`config.mk`:
```
export PLATFORM = asap7
export DESIGN_NAME = execute_ctrl_flat
export DESIGN_NICKNAME = d
export VERILOG_FILES = /design/src/rtl/execute_ctrl_if.sv /design/src/rtl/execute_ctrl.sv /design/src/flat_wrapper.sv
export SDC_FILE = /design/constraint.sdc
export NUM_CORES = 1
export LEC_CHECK = 0
export ABC_CLOCK_PERIOD_IN_PS = 390
export CORE_AREA = 1 1 12.7 12.9
export CORNER = WC
export DETAILED_ROUTE_END_ITERATION = 12
export DIE_AREA = 0 0 13.7 13.9
export DONT_BUFFER_PORTS = 1
export PLACE_DENSITY_LB_ADDON = 0.08
export SYNTH_ARGS = -nofsm -noshare
export SYNTH_HDL_FRONTEND = slang
export SYNTH_SLANG_ARGS = --single-unit
export TNS_END_PERCENT = 1
```
`constraint.sdc`:
```
# times in ps, capacitances in fF
create_clock -name clk -period 390 [get_ports clk]
set_input_delay 39 -clock clk [delete_from_list [all_inputs] [get_ports clk]]
set_output_delay 39 -clock clk [all_outputs]
set_load 2 [all_outputs]
```
`src/rtl/execute_ctrl_if.sv`:
```
// Execute-stage bus: decode handshake, ALU operand/result path and memory-stage handshake.
// The slave modport is the controller's view; master is the surrounding pipeline.
interface execute_ctrl_if;
  logic        in_valid;
  logic        in_ready;
  logic [3:0]  icode;
  logic [3:0]  ifun;
  logic [31:0] valA;
  logic [31:0] valB;
  logic [31:0] valC;
  logic [31:0] alu_a;
  logic [31:0] alu_b;
  logic [1:0]  alu_fun;
  logic [31:0] alu_vale;
  logic        out_valid;
  logic        out_ready;
  logic [31:0] valE;
  logic        cnd;
  logic [2:0]  cc;
  logic [2:0]  stat;

  modport master (
    output in_valid, icode, ifun, valA, valB, valC, alu_vale, out_ready,
    input  in_ready, alu_a, alu_b, alu_fun, out_valid, valE, cnd, cc, stat
  );

  modport slave (
    input  in_valid, icode, ifun, valA, valB, valC, alu_vale, out_ready,
    output in_ready, alu_a, alu_b, alu_fun, out_valid, valE, cnd, cc, stat
  );
endinterface

```
`src/rtl/execute_ctrl.sv`:
```
// Execute-stage sequencer: IDLE -> EXEC -> DONE, HALTED on non-AOK status.
// Optional macro EXEC_OF_EN enables the overflow flag (cc[0]); otherwise OF stays 0.
module execute_ctrl (
  input  logic              clk,
  input  logic              rst_n,
  execute_ctrl_if.slave     bus,
  output logic [1:0]        dbg_state
);
  // Handshakes: a transfer happens on a rising edge where valid and ready are
  // both high; in_ready is high only in IDLE, out_valid only in DONE.
  localparam logic [31:0] STACK_STEP = 32'd8;
  localparam logic [31:0] STACK_DEC  = ~STACK_STEP + 32'd1;
  localparam logic [2:0]  STAT_AOK   = 3'd1;
  localparam logic [2:0]  STAT_HLT   = 3'd2;
  localparam logic [2:0]  STAT_INS   = 3'd4;

  typedef enum logic [1:0] {IDLE, EXEC, DONE, HALTED} state_t;

  state_t      state;
  logic [3:0]  r_icode;
  logic [3:0]  r_ifun;

  logic [31:0] sel_a;
  logic [31:0] sel_b;
  logic [1:0]  sel_fun;
  logic        zf_n;
  logic        sf_n;
  logic        of_n;
  logic        lt;
  logic        cnd_n;
  logic [2:0]  stat_n;

  assign dbg_state = state;

  // Operand selection from the incoming decode fields, registered at accept.
  always_comb begin
    sel_a   = 32'd0;
    sel_b   = 32'd0;
    sel_fun = 2'd0;
    case (bus.icode)
      4'h2: sel_a = bus.valA;
      4'h3: sel_a = bus.valC;
      4'h4, 4'h5: begin
        sel_a = bus.valC;
        sel_b = bus.valB;
      end
      4'h6: begin
        sel_a   = bus.valB;
        sel_b   = bus.valA;
        sel_fun = bus.ifun[1:0];
      end
      4'h8, 4'hA: begin
        sel_a = STACK_DEC;
        sel_b = bus.valB;
      end
      4'h9, 4'hB: begin
        sel_a = STACK_STEP;
        sel_b = bus.valB;
      end
      default: ;
    endcase
  end

  // Flags from the ALU result; operands are alu_a=valB, alu_b=valA for OPl.
  always_comb begin
    zf_n = (bus.alu_vale == 32'd0);
    sf_n = bus.alu_vale[31];
`ifdef EXEC_OF_EN
    case (bus.alu_fun)
      2'd0:    of_n = (bus.alu_a[31] == bus.alu_b[31]) && (bus.alu_vale[31] != bus.alu_a[31]);
      2'd1:    of_n = (bus.alu_a[31] != bus.alu_b[31]) && (bus.alu_vale[31] != bus.alu_a[31]);
      default: of_n = 1'b0;
    endcase
`else
    of_n = 1'b0;
`endif
  end

  // Condition uses the flags as they stand before this instruction's update.
  always_comb begin
    lt    = bus.cc[1] ^ bus.cc[0];
    cnd_n = 1'b0;
    if (r_icode == 4'h2 || r_icode == 4'h7) begin
      case (r_ifun)
        4'd0:    cnd_n = 1'b1;
        4'd1:    cnd_n = lt | bus.cc[2];
        4'd2:    cnd_n = lt;
        4'd3:    cnd_n = bus.cc[2];
        4'd4:    cnd_n = ~bus.cc[2];
        4'd5:    cnd_n = ~lt;
        4'd6:    cnd_n = ~lt & ~bus.cc[2];
        default: cnd_n = 1'b0;
      endcase
    end
  end

  always_comb begin
    stat_n = STAT_AOK;
    if (r_icode == 4'h0)
      stat_n = STAT_HLT;
    else if (r_icode > 4'hB || (r_icode == 4'h6 && r_ifun > 4'd3))
      stat_n = STAT_INS;
  end

  always_ff @(posedge clk or negedge rst_n) begin
    if (!rst_n) begin
      state         <= IDLE;
      r_icode       <= 4'd0;
      r_ifun        <= 4'd0;
      bus.in_ready  <= 1'b1;
      bus.out_valid <= 1'b0;
      bus.valE      <= 32'd0;
      bus.cnd       <= 1'b0;
      bus.cc        <= 3'b100;
      bus.stat      <= STAT_AOK;
      bus.alu_a     <= 32'd0;
      bus.alu_b     <= 32'd0;
      bus.alu_fun   <= 2'd0;
    end else begin
      case (state)
        IDLE: begin
          if (bus.in_valid) begin
            r_icode      <= bus.icode;
            r_ifun       <= bus.ifun;
            bus.alu_a    <= sel_a;
            bus.alu_b    <= sel_b;
            bus.alu_fun  <= sel_fun;
            bus.in_ready <= 1'b0;
            state        <= EXEC;
          end
        end
        EXEC: begin
          bus.valE <= bus.alu_vale;
          bus.cnd  <= cnd_n;
          bus.stat <= stat_n;
          if (r_icode == 4'h6 && r_ifun <= 4'd3)
            bus.cc <= {zf_n, sf_n, of_n};
          bus.alu_a     <= 32'd0;
          bus.alu_b     <= 32'd0;
          bus.alu_fun   <= 2'd0;
          bus.out_valid <= 1'b1;
          state         <= DONE;
        end
        DONE: begin
          if (bus.out_ready) begin
            bus.out_valid <= 1'b0;
            if (bus.stat != STAT_AOK) begin
              state <= HALTED;
            end else begin
              bus.in_ready <= 1'b1;
              state        <= IDLE;
            end
          end
        end
        HALTED: ;
        default: state <= IDLE;
      endcase
    end
  end
endmodule

```
`src/flat_wrapper.sv`:
```
// flat-port wrapper written by rule: the top's interface ports become plain ports
module execute_ctrl_flat 
  (clk, rst_n, dbg_state, bus_in_valid, bus_icode, bus_ifun, bus_valA, bus_valB, bus_valC, bus_alu_vale, bus_out_ready, bus_in_ready, bus_alu_a, bus_alu_b, bus_alu_fun, bus_out_valid, bus_valE, bus_cnd, bus_cc, bus_stat);
  execute_ctrl_if bus_i ();
  input  logic clk;
  input  logic rst_n;
  output logic [1:0] dbg_state;
  input wire logic [$bits(bus_i.in_valid)-1:0] bus_in_valid;
  input wire logic [$bits(bus_i.icode)-1:0] bus_icode;
  input wire logic [$bits(bus_i.ifun)-1:0] bus_ifun;
  input wire logic [$bits(bus_i.valA)-1:0] bus_valA;
  input wire logic [$bits(bus_i.valB)-1:0] bus_valB;
  input wire logic [$bits(bus_i.valC)-1:0] bus_valC;
  input wire logic [$bits(bus_i.alu_vale)-1:0] bus_alu_vale;
  input wire logic [$bits(bus_i.out_ready)-1:0] bus_out_ready;
  output wire logic [$bits(bus_i.in_ready)-1:0] bus_in_ready;
  output wire logic [$bits(bus_i.alu_a)-1:0] bus_alu_a;
  output wire logic [$bits(bus_i.alu_b)-1:0] bus_alu_b;
  output wire logic [$bits(bus_i.alu_fun)-1:0] bus_alu_fun;
  output wire logic [$bits(bus_i.out_valid)-1:0] bus_out_valid;
  output wire logic [$bits(bus_i.valE)-1:0] bus_valE;
  output wire logic [$bits(bus_i.cnd)-1:0] bus_cnd;
  output wire logic [$bits(bus_i.cc)-1:0] bus_cc;
  output wire logic [$bits(bus_i.stat)-1:0] bus_stat;
  assign bus_i.in_valid = bus_in_valid;
  assign bus_i.icode = bus_icode;
  assign bus_i.ifun = bus_ifun;
  assign bus_i.valA = bus_valA;
  assign bus_i.valB = bus_valB;
  assign bus_i.valC = bus_valC;
  assign bus_i.alu_vale = bus_alu_vale;
  assign bus_i.out_ready = bus_out_ready;
  assign bus_in_ready = bus_i.in_ready;
  assign bus_alu_a = bus_i.alu_a;
  assign bus_alu_b = bus_i.alu_b;
  assign bus_alu_fun = bus_i.alu_fun;
  assign bus_out_valid = bus_i.out_valid;
  assign bus_valE = bus_i.valE;
  assign bus_cnd = bus_i.cnd;
  assign bus_cc = bus_i.cc;
  assign bus_stat = bus_i.stat;
  execute_ctrl u_core (.clk(clk), .rst_n(rst_n), .bus(bus_i), .dbg_state(dbg_state));
endmodule
```
== After elaboration in Yosys (flattened, before gate mapping) ==
Cells that the tools add are included.
Cells by class
  add/subtract/negate cells: 0
  multiply operators: 0
  div/mod/pow operators: 0
  magnitude comparators: 3
  equality and inequality tests: 24
  shifts and indexed selects: 0
  mux-type cells: 23
  bitwise gates (word level): 4
  reductions and logical operators: 22
Operators with widths (count)
  32-bit one-hot mux with 2 select lines: 3
  32-bit one-hot mux with 5 select lines: 1
  32-bit 2-to-1 mux: 2
  4-bit by 3-bit equality test with 1-bit output (second input constant): 8
  32-bit logical NOT: 1
  4-bit by 2-bit equality test with 1-bit output (second input constant): 5
  4-bit equality test (second input constant): 4
  2-bit 2-to-1 mux: 5
  4-bit logical NOT: 2
  2-bit AND reduction: 4
  1-bit one-hot mux with 7 select lines: 1
  3-bit 2-to-1 mux: 2
  2-bit != test (second input constant): 3
  2-bit one-hot mux with 3 select lines: 1
  2-bit nonzero test: 3
  6-bit OR reduction: 1
  1-bit 2-to-1 mux: 5
  4-bit by 1-bit equality test with 1-bit output (second input constant): 1
  4-bit by 2-bit > comparator with 1-bit output (second input constant): 1
  4-bit > comparator (second input constant): 1
  4-bit by 2-bit <= comparator with 1-bit output (second input constant): 1
  1-bit one-hot mux with 2 select lines: 2
  2-bit one-hot mux with 2 select lines: 1
  4-bit AND reduction: 1
  13 further kinds: 17
Word-level totals
  register bits after elaboration: 116
  bits in latches: 0
  memory bits (writable): 0
  bits in read-only memories: 0
  input bits: 140
  memories kept: 0

== Longest topological paths before layout ==
Gate-level depths: netlist of the first run.
  depth in word-level cells: 5
  gate-level depth with buffers: 6
  depth with buffers taken out: 5

== Worst setup path after synthesis of the first run ==
OpenSTA, ideal clock, no wires.
  path kind: register -> register
  from: register u_core.state[0], in the netlist u_core.dbg_state[0]
  to: register u_core.bus.alu_fun[1] (netlist name)
  library setup time: 33.3 ps
  data arrival time: 307.3 ps
  required time: 356.7 ps
  setup slack: 49.4 ps
  stages on the path, launching flop included: 7
  buffers on the path: 4
  period minus slack after synthesis: 340.6 ps
  cells stage by stage: DFFASRHQNx1 > BUFx3 > AND3x2 > BUFx3 > BUFx3 > AO32x1 > BUFx2
On the way
  word-level cells in the longest chain between the ends: 3
  elaborated cells on any way between the ends: 6
RTL lines
  start, declared: line execute_ctrl.sv:19  | state_t state;
  start signal, assigned: line execute_ctrl.sv:107  | state <= IDLE;
  start signal, assigned: line execute_ctrl.sv:129  | state <= EXEC;
  start signal, assigned: line execute_ctrl.sv:142  | state <= DONE;
  2-bit by 1-bit equality test with 1-bit output or 2-bit logical NOT (tied branches): line execute_ctrl.sv:120  | case (state)
  2-bit nonzero test (no source line) or 2-bit != test (tied branches)
  2-bit AND reduction (no source line)
Several ways; a longest one is shown, not always the timed one.
A chain may end at the register's enable or synchronous reset.

== Worst setup path in the final report of the first run ==
  from: register u_core.state[0], in the netlist u_core.dbg_state[0]
  to: register u_core.bus.alu_b[29] (netlist name)
On the way
  word-level cells in the longest chain between the ends: 3
  elaborated cells on any way between the ends: 6
RTL lines (line)
  2-bit by 1-bit equality test with 1-bit output or 2-bit logical NOT (tied branches): execute_ctrl.sv:120
  2-bit nonzero test (no source line) or 2-bit != test (tied branches)
  2-bit AND reduction (no source line)
Several ways; a longest one is shown, not always the timed one.

==> qor.csv, run 1 <==
stage,metric,value,unit
finish,"Net count, final",1114,
drt,WL/cell,2.49,µm
setup_path,CP endpoint kind,flip-flop,
cts,TritonCTS buffer count,17,
finish,n_diodes,0,
pwr,switching power,139,µW
pwr,part of the power in combinational logic,12.3,%
outcome,outcome,finished with violations,
place,post-DP HPWL,1450,µm
grt,final global-route overflow total,0,
pwr,clock share of power,57.8,%
cts,clk slew on worst S/H paths,20,ps
timing,max_slew headroom,25.7,%
timing,final setup margin,-3.75,ps
floorplan,Cell Rows,43,
timing,period utilization,101,%
timing,Final Max Tran Viols,0,
drt,DRT Wirelength,2670,µm
pwr,Pleak,1320,nW
floorplan,overall die area,190,µm²
cts,CTS tree,built,
logic_synthesis,Yosys reg bits,116,
cts,clock buffer depth,2,
drt,Starting DRT DRC Count,401,
timing,Final Hold Fails,51,
cts,CTS H-tree depth,4,
timing,Fmax achieved,2540,MHz
logic_synthesis,Post-Synthesis Cells,543,
hold_path,worst min path class,primary input to flip-flop,
pwr,Internal,387,µW
pwr,total power,527,µW
setup_path,CP Max Fanout,38,
cts,Clock Sinks,116,
floorplan,IO Pins,249,
pwr,maximum VDD drop,0.00262,V
timing,Final min period,394,ps
logic_synthesis,yosys warns,1,
cts,Root Buffer,BUFx4,
floorplan,Chip Height,13.9,µm
finish,Syn-to-layout area delta,41.9,%
finish,share of cells above drive strength 1,44.2,%
grt,first-pass GRT wire length,3330,µm
drt,antenna-violating nets left,0,
timing,final count of negative-setup-slack endpoints,2,
timing,final clock skew,6.70,ps
setup_path,Critical Path RT,478,ps
setup_path,Worst EP arrival,482,ps
timing,RSZ-0062 raised after global routing,yes,
timing,hold slack,-37.3,ps
floorplan,die width,13.7,µm
logic_synthesis,syn avg cell area,0.152,µm²
logic_synthesis,Netlist cell types,30,
pwr,pwr dens,4490,mW/mm²
grt,largest net degree at the start of global routing,114,
grt,GRT Total Usage,13.7,%
floorplan,core area,135,µm²
logic_synthesis,sequential cell area fraction in the yosys report,53.2,%
drt,vias post-DR,8212,
outcome,failing checks,"negative hold slack, negative setup slack",
logic_synthesis,cell area after synthesis,82.6,µm²
job,max-cap check violation count,0,
setup_path,startpoint types,flip-flop,
timing,Worst-Margin Slew,238,ps
setup_path,Reg2Reg Setup Slack,-4,ps
drt,detailed-route DRC error count,0,
grt,vias in the first global route,6362,
drt,First-pass DRT Iterations,4,
cts,Post-CTS Setup Bufs,0,
pwr,Switching Fraction,26.3,%
setup_path,Crit Path Class,flip-flop to flip-flop,
place,PortBufs,0,
drt,vias per inst,7.67,
place,RePlAce Congestion,0.572,
pwr,Flop pwr share,29.8,%
cts,Skew-Pair Late Insertion Delay,122,ps
floorplan,initial core utilization,61.0,%
## sequential cells by signal, summed over array words and instances (netlist names)
name	cells
u_core.bus.alu_a	32
u_core.bus.alu_b	32
u_core.bus.alu_fun	2
u_core.bus.cc	2
u_core.bus.cnd	1
u_core.bus.in_ready	1
u_core.bus.out_valid	1
u_core.bus.stat	3
u_core.bus.valE	32
u_core.dbg_state	2
u_core.r_icode	4
u_core.r_ifun	4
## per-stage QoR
stage                     std cells  util (%)  cell area [µm²]  worst slack, ps  TNS (ps)
after floorplan                 658         -             87.6             49.4         0
after global placement          712      65.0             88.0             40.3         0
after detailed placement        712      65.0             88.0             33.5         0
after CTS                       891      76.8              104            0.690         0
after global routing           1071      86.6              117            -2.26     -4.27
final                          1071      86.6              117            -3.75     -4.70
## placed cells by master, fill, tap and decap left out, types with 4 or more instances in the layout
master         n
AO22x1         4
BUFx2        336
OA21x2         5
INVx1        115
AO221x1       29
AND4x1         6
OR4x1          5
BUFx3          6
DFFASRHQNx1  116
BUFx6f         4
BUFx8          5
AO21x1        69
AND3x1        37
BUFx10        19
NOR2x1        10
OR5x1          4
AND2x2         5
TIEHIx1      116
AO32x1        26
AO222x2       41
## cells by family after synthesis
logic type,share of synthesized area (%)
AOI/OAI and AO/OA,26.9
buffers and inverters,11.0
DFF,53.2
and+or+nand+nor,8.55
other,0.106
xor gates and xnor gates,0.194
## cells in the mapped netlist
cell type    number  area share, %
BUFx2            38            3.4
INVx3             1          0.088
OAI22x1           1           0.18
AND2x2            5           0.53
AO222x2          41            8.7
INVx2             2           0.14
AND4x1            6           0.74
OAI21x1           2           0.28
NOR2x1           10            1.1
BUFx6f            2           0.35
TIELOx1           1          0.053
AND3x2            1           0.12
BUFx3             9           0.95
AND4x2            1           0.14
TIEHIx1           1          0.053
AOI21x1           3           0.42
AO221x1          29            5.1
AO22x1            4           0.64
AO21x1           69            7.3
OR5x1             4           0.56
OR4x1             5           0.62
AO32x1           26            3.7
AND3x1           37            3.9
DFFASRHQNx1     116             53
OR3x1             3           0.32
XNOR2x2           1           0.19
NAND2x1           3           0.32
OA21x2            5           0.62
INVx1           115            6.1
OR2x2             2           0.21
## final timing paths
| kind | to | cells past startpoint | start |
|---|---|---|---|
| min reg2reg | u_core.bus.stat[0] | 1 | u_core.bus.stat[0] |
| max reg2reg | u_core.bus.alu_b[29] | 5 | u_core.dbg_state[0] |
| min | u_core.bus.alu_b[8] | 2 | bus_valA[8] |
| max | u_core.bus.alu_b[29] | 5 | u_core.dbg_state[0] |
| max in group asynchronous | u_core.bus.alu_b[26] | 5 | rst_n |
| min in group asynchronous | u_core.bus.cc[2] | 5 | rst_n |
## per-layer routing
metal  track usage [%]  routed length (µm)  part of all wire, %  up-vias
M7                   0                   0                    0        -
M6                   0                   1                0.037        2
M5                7.47                 203                  7.6        2
M4                7.98                 506                   19      214
M3                26.2                1330                   50     1206
M2                26.7                 628                   24     4079
M1                   -                   -                    -     2709
## final cells by class
type / instances / area [µm²]
Fill cell: 476 / 18.2
Multi-Input combinational cell: 258 / 29.5
Tie cell: 117 / 5.12
Clock inverter: 2 / 0.146
Inverter: 118 / 5.22
Timing Repair Buffer: 346 / 25.9
Sequential cell: 116 / 44.0
Clock buffer: 28 / 4.87
Tap cell: 86 / 2.51
## worst max-delay path, stage by stage, from the launching register on
cell         delay [ps]
DFFASRHQNx1         107
AND3x2               66
AND2x2               36
BUFx6f               44
AO222x2              60
BUFx2                29
## power groups by stage
stage,logic (mW),registers (mW),clock network (mW)
floorplan,0.0167,0.161,0
global placement,0.0174,0.161,0
detailed placement,0.0176,0.161,0
CTS,0.0385,0.157,0.303
global route,0.0672,0.157,0.314
finish,0.0650,0.157,0.305
## repair_timing
item | in CTS | in global routing
endpoints found under the setup margin | 0 | 2
endpoints found under the hold margin | 228 | 106
hold buffers | 149 | 180
Note: power is estimated with default switching activity, not from simulation.
==> inputs of run 2 (changes only) <==
--- a/config.mk
+++ b/config.mk
@@ -14,2 +14,3 @@
 export PLACE_DENSITY_LB_ADDON = 0.08
+export RECOVER_POWER = 100
 export SYNTH_ARGS = -nofsm -noshare
--- a/constraint.sdc
+++ b/constraint.sdc
@@ -4,2 +4,2 @@
 set_output_delay 39 -clock clk [all_outputs]
-set_load 2 [all_outputs]
+set_load 10 [all_outputs]
==> qor.csv, run 2 (same netlist as run 1, synthesis figures left out) <==
stage,metric,value,unit,change
floorplan,Chip Height,13.9,µm,unchanged
pwr,Switching Fraction,26.7,%,was 26.3%
outcome,outcome,finished with violations,,unchanged
floorplan,initial core utilization,61.0,%,unchanged
place,placed insts,818,,was 712
job,max-cap check violation count,1,,was 0
finish,"Net count, final",1266,,was 1114
setup_path,Critical Path RT,480,ps,was 478 ps
finish,Syn-to-layout area delta,55.5,%,was 41.9%
drt,antenna-violating nets left,0,,unchanged
setup_path,Reg2Reg Setup Slack,-14,ps,was -4 ps
timing,period utilization,104,%,was 101%
timing,Final Max Tran Viols,114,,was 0
finish,FF/Latch Area,44.0,µm²,unchanged
setup_path,CP endpoint kind,flip-flop,,unchanged
setup_path,CP Max Fanout,17,,was 38
floorplan,core area,135,µm²,unchanged
finish,top flop regs,"u_core.bus.alu_a x32, u_core.bus.alu_b x32, u_core.bus.valE x32",,unchanged
hold_path,Worst Hold Depth,3,,was 2
floorplan,IO Pins,249,,unchanged
place,Setup WS pre-CTS,25.5,ps,was 33.5 ps
grt,largest net degree at the start of global routing,114,,unchanged
setup_path,Crit Path Class,flip-flop to flip-flop,,unchanged
timing,final count of negative-setup-slack endpoints,41,,was 2
floorplan,die width,13.7,µm,unchanged
grt,GRT Total Usage,14.7,%,was 13.7%
place,RePlAce Congestion,0.577,,was 0.572
drt,M4 WL,650,µm,was 506 µm
timing,Final Hold Fails,13,,was 51
pwr,total power,554,µW,was 527 µW
place,post-DP HPWL,1490,µm,was 1450 µm
hold_path,sink of the worst hold path,u_core.bus.alu_b[13],,was u_core.bus.alu_b[8]
setup_path,"Slowest-stage cell, CP",DFFASRHQNx1,,unchanged
timing,hold slack,-12.3,ps,was -37.3 ps
pwr,Pleak,1630,nW,was 1320 nW
pwr,switching power,148,µW,was 139 µW
outcome,failing checks,"negative hold slack, max-capacitance violations, max-slew violations, negative setup slack",,"was negative hold slack, negative setup slack"
pwr,maximum VDD drop,0.00282,V,was 0.00262 V
timing,final clock skew,7.66,ps,was 6.70 ps
finish,n_diodes,0,,unchanged
cts,clock buffer depth,2,,unchanged
drt,WL/cell,2.77,µm,was 2.49 µm
pwr,Flop pwr share,28.4,%,was 29.8%
setup_path,crit-path leading delay family,flip-flops,,unchanged
setup_path,startpoint types,flip-flop,,unchanged
timing,Final min period,404,ps,was 394 ps
setup_path,buffers plus inverters on the worst setup path,2,,unchanged
setup_path,"most used cell, CP",BUFx2,,
finish,Multi-input gate area,29.5,µm²,unchanged
cts,Clock Sinks,116,,unchanged
finish,fillers,301,,was 476
floorplan,Cell Rows,43,,unchanged
finish,share of cells above drive strength 1,51.6,%,was 44.2%
cts,Skew-Pair Late Insertion Delay,123,ps,was 122 ps
pwr,part of the power in combinational logic,13.0,%,was 12.3%
finish,fin area,128,µm²,was 117 µm²
timing,Worst-Margin Slew,521,ps,was 238 ps
place,PortBufs,0,,unchanged
drt,WL M2,746,µm,was 628 µm
drt,vias post-DR,9505,,was 8212
pwr,pwr dens,4310,mW/mm²,was 4490 mW/mm²
finish,most frequent cells in the layout,"BUFx2 (484), DFFASRHQNx1 (116), TIEHIx1 (116), INVx1 (115), AO21x1 (69)",,"was BUFx2 (336), DFFASRHQNx1 (116), TIEHIx1 (116), INVx1 (115), AO21x1 (69)"
drt,detailed-route DRC error count,0,,unchanged
setup_path,WP depth,5,,unchanged
setup_path,CP Cell Sequence,AND3x2 > BUFx2 > AO32x1 > BUFx2 > AO21x1,,was AND3x2 > AND2x2 > BUFx6f > AO222x2 > BUFx2
hold_path,worst min path class,primary input to flip-flop,,unchanged
finish,Post-Route Utilization,94.9,%,was 86.6%
drt,DRT Wirelength,3390,µm,was 2670 µm
setup_path,Worst EP arrival,494,ps,was 482 ps
hold_path,Min-Delay Startpoint,bus_valA[13],,was bus_valA[8]
timing,Sum Neg Setup Slack,-211,ps,was -4.70 ps
cts,clk slew on worst S/H paths,21,ps,was 20 ps
grt,first-pass GRT wire length,3580,µm,was 3330 µm
setup_path,largest stage delay on the critical path,112,ps,was 107 ps
cts,CTS tree,built,,unchanged
pwr,Internal,404,µW,was 387 µW
setup_path,reg-to-reg endpoint,u_core.bus.alu_a[28],,was u_core.bus.alu_b[29]
grt,vias in the first global route,7080,,was 6362
cts,Root Buffer,BUFx4,,unchanged
timing,max_slew headroom,-62.8,%,was 25.7%
drt,M3 WL,1710,µm,was 1330 µm
grt,final global-route overflow total,0,,unchanged
timing,final setup margin,-14.0,ps,was -3.75 ps
setup_path,r2r startpoint,u_core.dbg_state[0],,unchanged
timing,Fmax achieved,2480,MHz,was 2540 MHz
finish,"commonest non-fill, non-tap cell in the layout",BUFx2,,unchanged
cts,CTS H-tree depth,4,,unchanged
drt,First-pass DRT Iterations,4,,unchanged
floorplan,overall die area,190,µm²,unchanged
drt,Starting DRT DRC Count,494,,was 401
setup_path,cell count of the worst reg-to-reg path,5,,unchanged
cts,TritonCTS buffer count,17,,unchanged
finish,Post-Layout Cell Count,1222,,was 1071
place,"Cell Area, Placed",95.7,µm²,was 88.0 µm²
pwr,clock share of power,58.6,%,was 57.8%
drt,vias per inst,7.78,,was 7.67
run 2: cell types whose count changed in the layout (fill, tap and decap cells not counted):
cell,previous run,this run
INVx3,3,2
BUFx4,1,2
BUFx3,6,7
BUFx4f,0,3
BUFx2,336,484
BUFx5,3,1
BUFx10,19,20
run 2: metal layers:
| metal | GRT usage [%] | vias to the layer above | part of all wire, % |
|---|---|---|---|
| M7 | 0 | - | 0 |
| M6 | 0 | 0 | 0 |
| M5 | 8.08 | 0 | 8.4 |
| M4 | 7.32 | 281 | 19 |
| M3 | 28.9 | 1581 | 50 |
| M2 | 28.6 | 4631 | 22 |
| M1 | - | 3012 | - |
run 2: final cells by class:
class | instances | area share [%]
clock buffer | 28 | 4.05
clock inverter | 1 | 0.0568
inverter | 118 | 4.06
multi-input combinational | 258 | 22.9
sequential | 116 | 34.2
tap | 86 | 1.95
tie | 117 | 3.98
timing repair buffer | 498 | 28.7
run 2: worst max-delay path by stage:
stage	slack, ps	to	start
finish	-14	u_core.bus.alu_a[28]	u_core.dbg_state[0]
global placement	35	u_core.bus.alu_a[26]	u_core.dbg_state[0]
floorplan	24	u_core.bus.cnd	u_core.bus.cc[2]
CTS	0.4	dbg_state[0]	u_core.dbg_state[0]
detailed placement	26	u_core.bus.alu_a[18]	u_core.dbg_state[0]
global route	-20	u_core.bus.alu_a[28]	u_core.dbg_state[0]
run 2: worst reg2reg max path: cells and delay by family, from the launching register on:
| family | cells | stage delay (ps) |
|---|---|---|
| buf+inv | 2 | 106 |
| compound gates | 2 | 83 |
| flops | 1 | 112 |
| simple gates | 1 | 70 |
run 2: what timing repair did:
action | 4_1_cts | 5_1_grt
hold buffers | 171 | 204
hold endpoints to repair | 228 | 102
setup endpoints to repair | 1 | 10
pin swaps | 0 | 0
setup buffers | 0 | 0
run 2: power groups by stage:
stage	Combinational (mW)	Clock, mW	Sequential, mW
6_report	0.0720	0.324	0.157
3_5_place_dp	0.0188	0	0.161
3_3_place_gp	0.0187	0	0.161
2_1_floorplan	0.0177	0	0.161
5_1_grt	0.0736	0.332	0.157
4_1_cts	0.0417	0.317	0.157
==> inputs of run 3 (changes only) <==
Settings changed: CORE_AREA 1 1 12.7 12.9 to 1 1 13.3 12.3, DIE_AREA 0 0 13.7 13.9 to 0 0 14.3 13.3.
==> qor.csv, run 3 (same netlist as run 1, synthesis figures left out) <==
stage,metric,value,unit,change
outcome,outcome,finished with violations,,unchanged
outcome,failing checks,"negative hold slack, max-capacitance violations, max-slew violations, negative setup slack",,unchanged
pwr,maximum VDD drop,0.00238,V,was 0.00282 V
floorplan,die width,14.3,µm,was 13.7 µm
setup_path,reg-to-reg endpoint,u_core.r_ifun[2],,was u_core.bus.alu_a[28]
place,post-DP HPWL,1490,µm,about the same
pwr,Pleak,1680,nW,was 1630 nW
finish,Post-Layout Cell Count,1225,,was 1222
hold_path,worst min path class,primary input to flip-flop,,unchanged
finish,FF/Latch Area,44.0,µm²,unchanged
setup_path,Worst EP arrival,518,ps,was 494 ps
setup_path,Crit Path Class,flip-flop to flip-flop,,unchanged
setup_path,Critical Path RT,502,ps,was 480 ps
finish,n_diodes,0,,unchanged
setup_path,Reg2Reg Setup Slack,-16,ps,was -14 ps
timing,Fmax achieved,2470,MHz,was 2480 MHz
place,PortBufs,0,,unchanged
grt,final global-route overflow total,0,,unchanged
drt,vias post-DR,9683,,was 9505
finish,Syn-to-layout area delta,56.4,%,was 55.5%
finish,fin area,129,µm²,was 128 µm²
timing,final setup margin,-15.7,ps,was -14.0 ps
finish,top flop regs,"u_core.bus.alu_a x32, u_core.bus.alu_b x32, u_core.bus.valE x32",,unchanged
timing,max_slew headroom,-68.6,%,was -62.8%
floorplan,initial core utilization,60.9,%,was 61.0%
setup_path,r2r startpoint,u_core.dbg_state[0],,unchanged
drt,detailed-route DRC error count,0,,unchanged
drt,DRT Wirelength,3450,µm,was 3390 µm
finish,"commonest non-fill, non-tap cell in the layout",BUFx2,,unchanged
setup_path,startpoint types,flip-flop,,unchanged
cts,Clock Sinks,116,,unchanged
timing,final count of negative-setup-slack endpoints,28,,was 41
place,placed insts,816,,was 818
grt,largest net degree at the start of global routing,114,,unchanged
pwr,pwr dens,4260,mW/mm²,was 4310 mW/mm²
timing,period utilization,104,%,about the same
floorplan,core area,136,µm²,was 135 µm²
drt,WL/cell,2.82,µm,was 2.77 µm
grt,global routing's busiest layer,M2,,was M3
timing,RSZ-0062 raised after global routing,yes,,
floorplan,overall die area,190,µm²,about the same
setup_path,CP Max Fanout,48,,was 17
timing,final clock skew,8.49,ps,was 7.66 ps
cts,clk slew on worst S/H paths,21,ps,about the same
floorplan,Chip Height,13.3,µm,was 13.9 µm
cts,CTS tree,built,,unchanged
finish,Multi-input gate area,29.5,µm²,about the same
drt,First-pass DRT Iterations,6,,was 4
pwr,total power,550,µW,was 554 µW
place,RePlAce Congestion,0.607,,was 0.577
grt,GRT Total Usage,15.0,%,was 14.7%
cts,Skew-Pair Late Insertion Delay,123,ps,about the same
finish,fillers,284,,was 301
cts,CTS H-tree depth,4,,unchanged
grt,routing usage on M4,7.42,%,was 7.32%
cts,Root Buffer,BUFx4,,unchanged
floorplan,IO Pins,249,,unchanged
grt,vias in the first global route,7088,,was 7080
drt,Starting DRT DRC Count,438,,was 494
timing,hold slack,-16.5,ps,was -12.3 ps
floorplan,Cell Rows,41,,was 43
timing,Final Max Tran Viols,114,,unchanged
timing,Sum Neg Setup Slack,-116,ps,was -211 ps
job,max-cap check violation count,1,,unchanged
cts,TritonCTS buffer count,17,,unchanged
timing,Final min period,406,ps,was 404 ps
finish,most frequent cells in the layout,"BUFx2 (489), DFFASRHQNx1 (116), TIEHIx1 (116), INVx1 (115), AO21x1 (69)",,"was BUFx2 (484), DFFASRHQNx1 (116), TIEHIx1 (116), INVx1 (115), AO21x1 (69)"
drt,antenna-violating nets left,0,,unchanged
place,"Cell Area, Placed",95.9,µm²,was 95.7 µm²
setup_path,cell count of the worst reg-to-reg path,5,,unchanged
setup_path,CP Launch Point,u_core.dbg_state[0],,unchanged
drt,vias per inst,7.90,,was 7.78
grt,M2 Track Usage GR,31.4,%,was 28.6%
setup_path,Setup crit end,u_core.r_ifun[2],,was u_core.bus.alu_a[28]
setup_path,CP endpoint kind,flip-flop,,unchanged
finish,"Net count, final",1272,,was 1266
cts,clock buffer depth,2,,unchanged
timing,Worst-Margin Slew,540,ps,was 521 ps
finish,share of cells above drive strength 1,52.0,%,was 51.6%
grt,grt M3 use,29.0,%,was 28.9%
timing,Final Hold Fails,19,,was 13
grt,first-pass GRT wire length,3670,µm,was 3580 µm
-- run 3: how the worst min path moves through the flow --
stage,startpoint,to,slack (ps),cells after the start
floorplan,rst_n,u_core.bus.cc[2],-4,0
global placement,rst_n,u_core.bus.cc[2],7,0
detailed placement,rst_n,u_core.bus.stat[0],10,0
CTS,bus_valA[23],u_core.bus.alu_b[23],-68,1
global route,bus_valA[10],u_core.bus.alu_a[10],-20,3
finish,bus_valA[10],u_core.bus.alu_a[10],-17,3
-- run 3: layout make-up --
class / count / area share (%)
inverter: 118 / 4.04
clock inverter: 1 / 0.0564
tie: 117 / 3.96
timing repair buffer: 504 / 29.2
clock buffer: 29 / 4.01
tap: 82 / 1.85
sequential: 116 / 34.0
multi-input combinational: 258 / 22.8
-- run 3: critical path, stage by stage, from the launching register on --
cell         delay, ps
DFFASRHQNx1        108
AND3x2              65
BUFx4               96
NOR2x1              44
AO21x1              44
BUFx2               33
-- run 3: what timing repair did --
| action | CTS | global route |
|---|---|---|
| hold buffers | 172 | 205 |
| setup buffers | 0 | 1 |
| cloned | 0 | 1 |
| endpoints found under the hold margin | 228 | 75 |
| setup endpoints to repair | 1 | 51 |
-- run 3: per-layer routing --
layer | part of all wire (%) | vias to the layer above | wire (µm)
M7 | 0 | - | 0
M5 | 8.8 | 6 | 303
M6 | 0.12 | 0 | 4
M4 | 21 | 327 | 718
M3 | 48 | 1694 | 1660
M1 | - | 3025 | -
M2 | 22 | 4631 | 761
-- run 3: metrics by stage --
step / util (%) / setup WS (ps)
4_1_cts: 83.9 / 0.396
2_1_floorplan: - / 23.6
3_5_place_dp: 70.6 / 4.98
6_report: 95.2 / -15.7
5_1_grt: 95.2 / -24.4
3_3_place_gp: 70.6 / 14.7
-- run 3: report_power, final --
group | switching (mW) | internal [mW]
combinational | 0.0363 | 0.0334
clock | 0.111 | 0.210
sequential | 0.000173 | 0.157
total | 0.148 | 0.400
